==> config.mk <==
export PLATFORM = ihp-sg13g2
export DESIGN_NAME = sli_cam_sync_flat
export DESIGN_NICKNAME = d
export VERILOG_FILES = /design/src/rtl/sli_cam_sync_if.sv /design/src/rtl/sli_cam_sync.sv /design/src/flat_wrapper.sv
export SDC_FILE = /design/constraint.sdc
export NUM_CORES = 1
export LEC_CHECK = 0
export BUFFER_PORTS_ARGS = -buffer_cell sg13g2_buf_4
export CAP_MARGIN = 20
export CORE_ASPECT_RATIO = 0.7
export CORE_MARGIN = 20
export CORE_UTILIZATION = 53
export CTS_BUF_LIST = sg13g2_buf_16
export DETAILED_ROUTE_END_ITERATION = 8
export PLACE_DENSITY = 0.79
export SLEW_MARGIN = 10
export SYNTH_ARGS = -nofsm -noshare
export SYNTH_HDL_FRONTEND = slang
export SYNTH_SLANG_ARGS = --single-unit
==> constraint.sdc <==
create_clock -name clk -period 1.9 [get_ports clk]
set_clock_uncertainty 0.15 [all_clocks]
set_input_delay 0 -clock clk [delete_from_list [all_inputs] [get_ports clk]]
set_output_delay 0 -clock clk [all_outputs]
set_load 0.01 [all_outputs]
==> src/rtl/sli_cam_sync_if.sv <==
// Projector/camera SLI handshake bundle: the projector (master) drives trigger, arm and timing,
// and the camera (slave) answers with rdy and status.
interface sli_cam_sync_if #(
  parameter int CNT_W = 24
);
  logic             arm;
  logic             trig;
  logic             f_frm;
  logic [CNT_W-1:0] exp_cycles;
  logic [CNT_W-1:0] ro_cycles;
  logic             rdy;
  logic             busy;
  logic [4:0]       frame_idx;
  logic             seq_done;
  logic             overrun;

  modport master (
    output arm, trig, f_frm, exp_cycles, ro_cycles,
    input  rdy, busy, frame_idx, seq_done, overrun
  );

  modport slave (
    input  arm, trig, f_frm, exp_cycles, ro_cycles,
    output rdy, busy, frame_idx, seq_done, overrun
  );
endinterface

==> src/rtl/sli_cam_sync.sv <==
// Camera model for the SLI handshake: synced trig rise -> EXPOSE -> READOUT -> ACK (rdy for RDY_W clk).
// Trig-to-EXPOSE latency SYNC_STAGES+1 clk; triggers while busy are dropped. SLI_CAM_PRIME_EN adds a PRIME rdy on arm rise.
module sli_cam_sync #(
  parameter int CNT_W       = 24,
  parameter int RDY_W       = 4,
  parameter int SYNC_STAGES = 2,
  parameter int SEQ_LEN     = 32
) (
  input  logic          clk,
  input  logic          rst_n,
  sli_cam_sync_if.slave cam
);
  localparam int              RC_W     = (RDY_W > 1) ? $clog2(RDY_W) : 1;
  localparam logic [RC_W-1:0] RDY_LOAD = RC_W'(RDY_W - 1);
  localparam logic [4:0]      IDX_LAST = 5'(SEQ_LEN - 1);

  typedef enum logic [2:0] {
    IDLE,
    EXPOSE,
    READOUT,
    ACK
`ifdef SLI_CAM_PRIME_EN
    , PRIME
`endif
  } state_t;

  state_t                 state;
  logic [SYNC_STAGES-1:0] trig_sync;
  logic [SYNC_STAGES-1:0] ffrm_sync;
  logic                   trig_d;
  logic [CNT_W-1:0]       cnt;
  logic [RC_W-1:0]        rdy_cnt;
  logic                   rdy_r;
  logic                   busy_r;
  logic [4:0]             idx_r;
  logic                   seq_done_r;
  logic                   overrun_r;
  logic                   trig_rise;
  logic                   f_frm_s;
  logic [4:0]             idx_next;
`ifdef SLI_CAM_PRIME_EN
  logic                   arm_d;
  logic                   arm_rise;

  assign arm_rise = cam.arm & ~arm_d;
`endif

  assign trig_rise = trig_sync[SYNC_STAGES-1] & ~trig_d;
  assign f_frm_s   = ffrm_sync[SYNC_STAGES-1];
  assign idx_next  = (idx_r == IDX_LAST) ? 5'd0 : idx_r + 5'd1;

  always_ff @(posedge clk or negedge rst_n) begin
    if (!rst_n) begin
      state      <= IDLE;
      trig_sync  <= '0;
      ffrm_sync  <= '0;
      trig_d     <= 1'b0;
      cnt        <= '0;
      rdy_cnt    <= '0;
      rdy_r      <= 1'b0;
      busy_r     <= 1'b0;
      idx_r      <= '0;
      seq_done_r <= 1'b0;
      overrun_r  <= 1'b0;
`ifdef SLI_CAM_PRIME_EN
      arm_d      <= 1'b0;
`endif
    end else begin
      trig_sync  <= {trig_sync[SYNC_STAGES-2:0], cam.trig};
      ffrm_sync  <= {ffrm_sync[SYNC_STAGES-2:0], cam.f_frm};
      trig_d     <= trig_sync[SYNC_STAGES-1];
      seq_done_r <= 1'b0;
`ifdef SLI_CAM_PRIME_EN
      arm_d      <= cam.arm;
`endif
      if (!cam.arm) begin
        // Disarm aborts any frame; frame_idx is kept so a re-arm resumes the sequence.
        state     <= IDLE;
        busy_r    <= 1'b0;
        rdy_r     <= 1'b0;
        overrun_r <= 1'b0;
        cnt       <= '0;
        rdy_cnt   <= '0;
      end else begin
        if (trig_rise && state != IDLE) overrun_r <= 1'b1;
        case (state)
          IDLE: begin
            if (trig_rise) begin
              state  <= EXPOSE;
              busy_r <= 1'b1;
              cnt    <= (cam.exp_cycles == '0) ? '0 : cam.exp_cycles - 1'b1;
              if (f_frm_s) idx_r <= IDX_LAST;
            end
`ifdef SLI_CAM_PRIME_EN
            else if (arm_rise) begin
              state   <= PRIME;
              busy_r  <= 1'b1;
              rdy_r   <= 1'b1;
              rdy_cnt <= RDY_LOAD;
            end
`endif
          end
          EXPOSE: begin
            if (cnt != '0) begin
              cnt <= cnt - 1'b1;
            end else if (cam.ro_cycles != '0) begin
              state <= READOUT;
              cnt   <= cam.ro_cycles - 1'b1;
            end else begin
              state      <= ACK;
              rdy_r      <= 1'b1;
              rdy_cnt    <= RDY_LOAD;
              idx_r      <= idx_next;
              seq_done_r <= (idx_next == IDX_LAST);
            end
          end
          READOUT: begin
            if (cnt != '0) begin
              cnt <= cnt - 1'b1;
            end else begin
              // seq_done marks completion of the last frame, not the f_frm realign wrap.
              state      <= ACK;
              rdy_r      <= 1'b1;
              rdy_cnt    <= RDY_LOAD;
              idx_r      <= idx_next;
              seq_done_r <= (idx_next == IDX_LAST);
            end
          end
`ifdef SLI_CAM_PRIME_EN
          ACK, PRIME: begin
`else
          ACK: begin
`endif
            if (rdy_cnt != '0) begin
              rdy_cnt <= rdy_cnt - 1'b1;
            end else begin
              state  <= IDLE;
              busy_r <= 1'b0;
              rdy_r  <= 1'b0;
            end
          end
          default: state <= IDLE;
        endcase
      end
    end
  end

  assign cam.rdy       = rdy_r;
  assign cam.busy      = busy_r;
  assign cam.frame_idx = idx_r;
  assign cam.seq_done  = seq_done_r;
  assign cam.overrun   = overrun_r;
endmodule

==> src/flat_wrapper.sv <==
// flat-port wrapper written by rule: the top's interface ports become plain ports
module sli_cam_sync_flat 
#(
  parameter int CNT_W       = 24,
  parameter int RDY_W       = 4,
  parameter int SYNC_STAGES = 2,
  parameter int SEQ_LEN     = 32
)
  (clk, rst_n, cam_arm, cam_trig, cam_f_frm, cam_exp_cycles, cam_ro_cycles, cam_rdy, cam_busy, cam_frame_idx, cam_seq_done, cam_overrun);
  sli_cam_sync_if #(.CNT_W(CNT_W)) cam_i ();
  input  logic clk;
  input  logic rst_n;
  input wire logic [$bits(cam_i.arm)-1:0] cam_arm;
  input wire logic [$bits(cam_i.trig)-1:0] cam_trig;
  input wire logic [$bits(cam_i.f_frm)-1:0] cam_f_frm;
  input wire logic [$bits(cam_i.exp_cycles)-1:0] cam_exp_cycles;
  input wire logic [$bits(cam_i.ro_cycles)-1:0] cam_ro_cycles;
  output wire logic [$bits(cam_i.rdy)-1:0] cam_rdy;
  output wire logic [$bits(cam_i.busy)-1:0] cam_busy;
  output wire logic [$bits(cam_i.frame_idx)-1:0] cam_frame_idx;
  output wire logic [$bits(cam_i.seq_done)-1:0] cam_seq_done;
  output wire logic [$bits(cam_i.overrun)-1:0] cam_overrun;
  assign cam_i.arm = cam_arm;
  assign cam_i.trig = cam_trig;
  assign cam_i.f_frm = cam_f_frm;
  assign cam_i.exp_cycles = cam_exp_cycles;
  assign cam_i.ro_cycles = cam_ro_cycles;
  assign cam_rdy = cam_i.rdy;
  assign cam_busy = cam_i.busy;
  assign cam_frame_idx = cam_i.frame_idx;
  assign cam_seq_done = cam_i.seq_done;
  assign cam_overrun = cam_i.overrun;
  sli_cam_sync #(.CNT_W(CNT_W), .RDY_W(RDY_W), .SYNC_STAGES(SYNC_STAGES), .SEQ_LEN(SEQ_LEN)) u_core (.clk(clk), .rst_n(rst_n), .cam(cam_i));
endmodule
* After elaboration in Yosys (flattened, before gate mapping)
Cells that the tools add are included.
** Word-level totals
- Bits of input ports :: 53
- Word-level logic and storage cells :: 97
- Flip-flop bits (word level) :: 43
** Operators by class
- Eq/ne operators :: 22
- Mux-type cells :: 43
- Reductions and logical operators :: 14
- Add/sub/neg operators :: 5
- Bitwise operators :: 2
** Operator list (number)
- two-way mux 24 bit :: 6
- case mux 24 bit (3 select lines) :: 1
- subtractor 24 x 1 -> 24 bit (second input constant) :: 3
- nonzero test 24 bit :: 2
- two-way mux 5 bit :: 6
- logical NOT 24 bit :: 1
- two-way mux 3 bit :: 5
- case mux 5 bit (3 select lines) :: 1
- two-way mux 1 bit :: 14
- != test 3 bit (second input constant) :: 4
- case mux 3 bit (4 select lines) :: 1
- == test 5 bit (second input constant) :: 2
- two-way mux 2 bit :: 5
- AND reduction 5 bit :: 2
- != test 3 x 2 -> 1 bit (second input constant) :: 3
- != test 4 x 1 -> 1 bit (second input constant) :: 2
- AND reduction 4 bit :: 2
- AND reduction 7 bit :: 1
- == test 3 x 2 -> 1 bit (second input constant) :: 2
- != test 2 x 1 -> 1 bit (second input constant) :: 3
- != test 2 bit (second input constant) :: 3
- case mux 2 bit (3 select lines) :: 1
- nonzero test 3 bit :: 2
- adder 5 x 1 -> 5 bit (second input constant) :: 1
- other kinds (12) :: 13

* Depth between registers and ports, before layout
Gate-level depths: netlist (run 1).
- Depth in word-level cells :: 7
- Gate-level depth with buffers :: 12

* Least setup slack after synthesis (run 1)
No wires, ideal clock.
- Kind :: register to register
- Start point :: register u_core.cnt[0]
- End point :: register u_core.cnt[23]
- Data arrival time :: 1.538 ns
- Cell stages (with the launch flop) :: 12
- Path buffers :: 5
- Data required time :: 1.612 ns
- Slack :: 0.074 ns
- Library setup time :: 0.138 ns
- Cells stage by stage :: dfrbpq_1 > or4_1 > buf_4 > nor4_2 > and3_1 > buf_8 > nand3_1 > buf_4 > and2_2 > buf_8 > buf_8 > a221oi_1
** On the way
- Word-level cells in the longest chain between the ends :: 4
** RTL lines
- from (decl) :: line sli_cam_sync.sv:31 : logic [CNT_W-1:0] cnt;
- from (signal assigned) :: line sli_cam_sync.sv:91 : cnt <= (cam.exp_cycles == '0) ? '0 : cam.exp_cycles - 1'b1;
- from (signal assigned) :: line sli_cam_sync.sv:105 : cnt <= cnt - 1'b1;
- from (signal assigned) :: line sli_cam_sync.sv:108 : cnt <= cam.ro_cycles - 1'b1;
- subtractor 24 x 1 -> 24 bit / nonzero test 24 bit (equally long branches)
- two-way mux 24 bit, on equally long branches :: line sli_cam_sync.sv:118, sli_cam_sync.sv:104
- case mux 24 bit (3 select lines) :: line sli_cam_sync.sv:86 : case (state)
- two-way mux 24 bit :: line sli_cam_sync.sv:76 : if (!cam.arm) begin
Parallel ways exist; a longest one is shown, timed or not. The select of a mux whose other input is x is not followed.
A chain may end at the register's enable or synchronous reset.

* Worst setup path in the final report (run 1)
- Start point :: register u_core.cnt[0]
- End point :: register u_core.cnt[21]
The elaborated chain is that of the path after synthesis.

==> results_dict.tcl, run 1 <==
set metrics [dict create \
    run_status "finished, final reports clean" \
    synthTopCellsByArea "sg13g2_dfrbpq_1 (33%), sg13g2_o21ai_1 (7.3%), sg13g2_a21oi_1 (5.6%)" \
    first_global_vias 3706 \
    count_of_unique_library_cells_instantiated_by_yosys 33 \
    synthMostInstantiatedCell "sg13g2_o21ai_1" \
    clock_latency_ns 0.16 \
    timing.setup.critical_path_class "flip-flop to flip-flop" \
    relSlewSlack 0.8156 \
    power.ir.vdd_worst_uv 6273 \
    critical_path.endpoint_type "flip-flop" \
    place.detailed.hpwl_mm 12.17 \
    netlist.area_leader.share 0.3318 \
    finalWorstPathRequiredPeriod_ns 1.824 \
    vias 3867 \
    antenna_found_initial 0 \
    final_hold_viol_count 0 \
    synthCells 454 \
    yosysSeqAreaShare 0.3318 \
    ctsRootBufferMaster "sg13g2_buf_16" \
    finalSetupTns_ns 0 \
    start_util 0.5524 \
    num_io_pins 62 \
    post_synthesis_cell_area_um2 6202 \
    synthesis.nets 507 \
    cp.arrival_ns 1.71 \
    fp.dieArea_um2 22090 \
    largest_fanout_of_any_net_on_the_critical_path 6 \
    start_kind "flip-flop" \
    static-leakage-power_nw 265.0 \
    via_per_inst 6.808 \
    residual_antenna_violating_net_count_after_detailed_routing 0 \
    power.density_nw_per_um2 379.6 \
    synth_seq_cells 42 \
    synth.largest_area_cell "sg13g2_dfrbpq_1" \
    dr.pass1.iters 5 \
    clock_tree.buffer_depth 2 \
    tritoncts "built" \
    gpl.final_weighted_congestion 0.5409 \
    final_layout_size_suffix_gt1_frac 0.1637 \
    grt_use_total 0.09520 \
    die-height_um 130.5 \
    synthToLayoutAreaGrowth_pct 26.48 \
    synthFlopType "sg13g2_dfrbpq_1" \
    synth-warning-count 1 \
    post-place-ws_ns 0.01994 \
    setup_viol_count_final 0 \
    pin_count_of_the_biggest_net_entering_global_routing 9 \
    yosys.area_share.xor_xnor 0.07724 \
    post_synth_and_or_nand_nor_area_fraction 0.3192 \
    grt_pass1_wl_mm 24.40 \
    timing.final.ws_setup_ns 0.07604 \
    total_drc_errors_in_the_routed_layout 0 \
    fanout_violations 0 \
    cts.sinks 42 \
    tightestPinTransition_ns 0.4623 \
    num-nets-final 617 \
    timing.critical_path.required_ns 1.79 \
    fin_worst_hold_slack_ns 0.01615 \
    timing.final.max_slew_violations 0 \
    wl_per_instance_um 27.40 \
    port_buffers 61 \
    clock_tree.htree_level_count 3 \
    tapcell_count 0 \
    timing.max_cap.violations 0 \
    routed_wirelength_mm 15.56 \
    post_synth_mux_area_share 0.008778 \
    avgSynthCellArea_um2 13.66 \
    grt-ovfl-total 0 \
    n_antenna_cell 0 \
    dieWidth_um 169.3 \
    core-area_um2 11230 \
    synth-compound-area-share 0.2012 \
    floorplan.rows 23 \
    synth_comb_area_leader "simple AND/OR/NAND/NOR gates" \
    first_iteration_detailed_routing_drc_count 293 \
    hold_class "input port to flip-flop" \
    fmaxAchievable_mhz 548.3 \
    cts.reportedPaths.clkPinSlew_ns 0.02 \
    cts_bufs_inserted 9 \
    layout_worst_path_cycle_share 0.9600 \
    leading_cell_types_by_count_after_synthesis "sg13g2_o21ai_1 (50), sg13g2_nor2_1 (43), sg13g2_dfrbpq_1 (42), sg13g2_a21oi_1 (38), sg13g2_nand2_1 (29)" \
]
==> registers in the layout, summed over array words and instances (netlist names) <==
signal,count
u_core.state,2
u_core.cam.overrun,1
u_core.trig_sync,2
u_core.cam.frame_idx,5
u_core.cam.seq_done,1
u_core.trig_d,1
u_core.ffrm_sync,2
u_core.cam.rdy,1
u_core.cnt,24
u_core.cam.busy,1
u_core.rdy_cnt,2
==> report_power, final <==
group          total, mW  internal, mW  switching, mW
combinational      0.577         0.281          0.296
sequential          1.39          1.32         0.0699
clock               1.01         0.697          0.310
total               2.98          2.30          0.676
==> path summary, 6_finish.rpt <==
path / startpoint / endpoint / slack (ns) / depth (start not counted)
worst max-delay path: u_core.cnt[0] / u_core.cnt[21] / 0.08 / 9
worst min-delay path: cam_exp_cycles[15] / u_core.cnt[15] / 0.02 / 4
worst max register to register: u_core.cnt[0] / u_core.cnt[21] / 0.08 / 9
worst min register to register: u_core.trig_sync[0] / u_core.trig_sync[1] / 0.04 / 0
max in group asynchronous: rst_n / u_core.cnt[9] / 0.76 / 4
min in group asynchronous: rst_n / u_core.state[0] / 0.28 / 2
==> final cells by class <==
type	count	area [µm²]
multi-input combinational	368	3787
fill	544	3382
sequential	42	2058
timing repair buffer	130	1488
clock buffer	9	408.2
inverter	13	70.76
clock inverter	6	32.66
==> routing by layer <==
metal | GRT usage | vias up | wire length (µm)
Metal5 | 0.0009595 | - | 140
Metal4 | 0.0006148 | 16 | 917
Metal3 | 0.1587 | 180 | 7139
Metal2 | 0.2281 | 1786 | 7366
Metal1 | - | 1885 | -
==> cell families (layout without fill, tap and decap cells) <==
family,Yosys count,in the layout
compound gates,123,123
xor+xnor,33,33
buf+inv,44,158
flops,42,42
mux,3,3
simple gates,209,209
==> placed cells by master, fill, tap and decap left out, types with 11 or more instances in the layout <==
| cell type | n |
|---|---|
| sg13g2_nor4_1 | 11 |
| sg13g2_o21ai_1 | 50 |
| sg13g2_nand3_1 | 21 |
| sg13g2_nor2b_1 | 13 |
| sg13g2_nand2b_1 | 17 |
| sg13g2_a21oi_1 | 38 |
| sg13g2_xor2_1 | 14 |
| sg13g2_a221oi_1 | 14 |
| sg13g2_buf_4 | 62 |
| sg13g2_nand2_1 | 29 |
| sg13g2_inv_1 | 19 |
| sg13g2_nor2_1 | 42 |
| sg13g2_xnor2_1 | 19 |
| sg13g2_nor3_1 | 20 |
| sg13g2_buf_1 | 52 |
| sg13g2_dfrbpq_1 | 42 |
| sg13g2_a22oi_1 | 13 |
==> stage by stage <==
step	power [mW]	util	area [µm²]	cells
finish	2.977	0.6987	7844	568
global route	3.073	0.6987	7844	568
CTS	2.963	0.6895	7740	558
detailed placement	1.938	0.6371	7152	534
global placement	1.924	0.6371	7152	534
floorplan	1.700	-	6202	454
==> critical path, stage by stage (launching register included) <==
cell and delay [ns]:
sg13g2_dfrbpq_1 0.22, sg13g2_or4_1 0.25, sg13g2_nor4_2 0.15, sg13g2_buf_2 0.16
sg13g2_buf_1 0.11, sg13g2_nand3_1 0.19, sg13g2_or2_1 0.20, sg13g2_a22oi_1 0.09
sg13g2_nand3_1 0.09, sg13g2_o21ai_1 0.09
==> repair_timing <==
| action | in CTS | in global routing |
|---|---|---|
| endpoints found under the hold margin | 16 | 0 |
| gates resized for setup | 0 | 9 |
| setup buffers | 0 | 10 |
| hold buffers | 9 | 0 |
| setup endpoints to repair | 0 | 27 |
No activity file was read; power rests on OpenSTA's default activity.
==> run 2: changes to the inputs <==
==> constraint.sdc (replaced) <==
create_clock -name clk -period 1.65 [get_ports clk]
set_clock_uncertainty 0.15 [all_clocks]
set_input_delay 0 -clock clk [delete_from_list [all_inputs] [get_ports clk]]
set_output_delay 0 -clock clk [all_outputs]
set_load 0.01 [all_outputs]
==> run 2 against run 1 <==
  * The run now ends with negative setup slack unresolved
  * Sequential power grew 15%
  * Routed wire length increased by 5.8%
  * First-iteration DRC count down 4.1%
  * Sequential cell count unchanged
  * Cell area up 9.2%
  * Count of clock-buffer cells in the layout unchanged
  * Register-to-register slack worse by 0.14 ns
  * Clock power rose by 14%
  * Utilization is 6.4 points higher
  * Combinational power increased by 36%
  * Largest power group unchanged
==> results_dict.tcl, run 2 (same netlist as run 1, synthesis figures left out) <==
set metrics [dict create \
    run_status "finished with violations" \
    failed_checks "negative setup slack" \
    tritoncts "built" \
    antenna_found_initial 0 \
    finalWorstPathRequiredPeriod_ns 1.716 \
    tapcell_count 0 \
    fmaxAchievable_mhz 582.7 \
    holdCritStartpoint "cam_exp_cycles[22]" \
    num-nets-final 672 \
    routed_wirelength_mm 16.46 \
    timing.max_cap.violations 0 \
    first_iteration_detailed_routing_drc_count 281 \
    most_common_cell_after_layout_fill_and_taps_aside "sg13g2_buf_1" \
    gpl.final_weighted_congestion 0.5160 \
    first_global_vias 3914 \
    layout_worst_path_cycle_share 1.040 \
    start_kind "flip-flop" \
    grt_pass1_wl_mm 25.06 \
    layout.cells.most_common_list "sg13g2_buf_1 (85), sg13g2_buf_4 (64), sg13g2_o21ai_1 (50)" \
    static-leakage-power_nw 237.4 \
    relSlewSlack 0.8317 \
    cts.reportedPaths.clkPinSlew_ns 0.02 \
    power.ir.vdd_worst_uv 5826 \
    timing.final.ws_setup_ns -0.06616 \
    largest_register_ffs 24 \
    critical_path.endpoint_type "flip-flop" \
    rr_worst_depth 10 \
    cts_bufs_inserted 9 \
    ctsRootBufferMaster "sg13g2_buf_16" \
    highest_layer "Metal4" \
    grt_use_total 0.09838 \
    metal3WireLength_mm 7.599 \
    power.density_nw_per_um2 412.7 \
    clock_latency_ns 0.17 \
    floorplan.rows 23 \
    via_per_inst 6.494 \
    fin_worst_hold_slack_ns 0.01652 \
    largest_fanout_of_any_net_on_the_critical_path 5 \
    total_drc_errors_in_the_routed_layout 0 \
    n_antenna_cell 0 \
    crit_slowest_cell "sg13g2_or4_1" \
    fanout_violations 0 \
    crit_top_cell "sg13g2_nand3_1" \
    registers.top_by_ff_count "u_core.cnt" \
    design_power_total_mw 3.536 \
    metal4_length_um 976 \
    placedCellCount 579 \
    fp.dieArea_um2 22090 \
    start_util 0.5524 \
    timing.final.max_slew_violations 0 \
    path_cells "or4_1, nor4_2, buf_2, buf_8, nand3_1, buf_2, o21ai_1, nand3_1, nand3_1, o21ai_1" \
    timing.setup.critical_path_class "flip-flop to flip-flop" \
    dieWidth_um 169.3 \
    metal2Wirelength_mm 7.882 \
    unrepaired_setup_endpoints_after_global_routing "true" \
    final_hold_viol_count 0 \
    pin_count_of_the_biggest_net_entering_global_routing 9 \
    timing.rr.start "u_core.cnt[0]" \
    clock_tree.buffer_depth 2 \
    clock_tree.htree_level_count 3 \
    timing.critical_path.required_ns 1.54 \
    wl_per_instance_um 26.38 \
    dr.pass1.iters 4 \
    residual_antenna_violating_net_count_after_detailed_routing 0 \
    place.detailed.hpwl_mm 12.96 \
    reg2reg_to "u_core.cnt[20]" \
    layout.core_utilization 0.7632 \
    cp.arrival_ns 1.60 \
    crit_path_max_incr_delay_ns 0.23 \
    worst_hold_path.endpoint "u_core.cnt[22]" \
    grt-ovfl-total 0 \
    setup_viol_count_final 27 \
    tightestPinTransition_ns 0.4220 \
    die-height_um 130.5 \
    reg2reg_slack_ns -0.07 \
    num_io_pins 62 \
    cts.sinks 42 \
    holdPathStages 4 \
    vias 4052 \
    final-instance-count-excl-fill 624 \
    core-area_um2 11230 \
    hold_class "input port to flip-flop" \
    synthToLayoutAreaGrowth_pct 38.15 \
    port_buffers 61 \
    final_layout_size_suffix_gt1_frac 0.2003 \
]
[run 2: worst max-delay path by stage]
stage                      from             end  slack, ns
4_1_cts           u_core.cnt[0]  u_core.cnt[20]     -0.008
5_1_grt           u_core.cnt[0]  u_core.cnt[13]      -0.15
2_1_floorplan     u_core.cnt[0]  u_core.cnt[23]      -0.16
6_report          u_core.cnt[0]  u_core.cnt[20]      -0.07
3_5_place_dp   cam_ro_cycles[1]  u_core.cnt[17]      -0.13
3_3_place_gp   cam_ro_cycles[1]  u_core.cnt[17]      -0.08
[run 2: stage by stage]
step                       TNS (ns)  area (µm²)  worst slack, ns
after global routing         -3.176        8568          -0.1500
after global placement      -0.4958        7586         -0.08342
after detailed placement     -1.288        7586          -0.1305
final                       -0.9283        8568         -0.06616
after floorplan              -2.553        6227          -0.1640
after CTS                 -0.008183        8290        -0.008183
[run 2: report_power, final]
part           internal (mW)  total (mW)  switching [mW]
Sequential              1.52        1.60          0.0744
Combinational          0.401       0.785           0.384
Clock                  0.804        1.15           0.349
[run 2: per-layer routing]
layer	GRT usage	vias to the layer above
Metal5	0	-
Metal4	0.001230	0
Metal3	0.1618	182
Metal2	0.2391	1870
Metal1	-	2000
[run 2: critical path: cells and delay by family, from the launching register on]
family / cells / cell delay (ns)
AND/OR/NAND/NOR: 5 / 0.73
AO/OA/AOI/OAI: 2 / 0.17
flip-flops: 1 / 0.18
buffers and inverters: 3 / 0.35
[run 2: layout make-up]
cell class / instances / area (µm²)
inverters: 13 / 70.76
multi-input cells: 368 / 3843
fillers: 500 / 2658
clock inverters: 7 / 38.10
flip-flops and latches: 42 / 2059
repair buffers: 185 / 2148
clock buffers: 9 / 408.2
[run 2: what timing repair did]
| item | in CTS | in global routing |
|---|---|---|
| hold endpoints to repair | 19 | 0 |
| hold buffers | 10 | 0 |
| setup endpoints to repair | 20 | 30 |
| pin swaps | 3 | 29 |
| resized for setup | 6 | 28 |
| setup buffers | 9 | 13 |
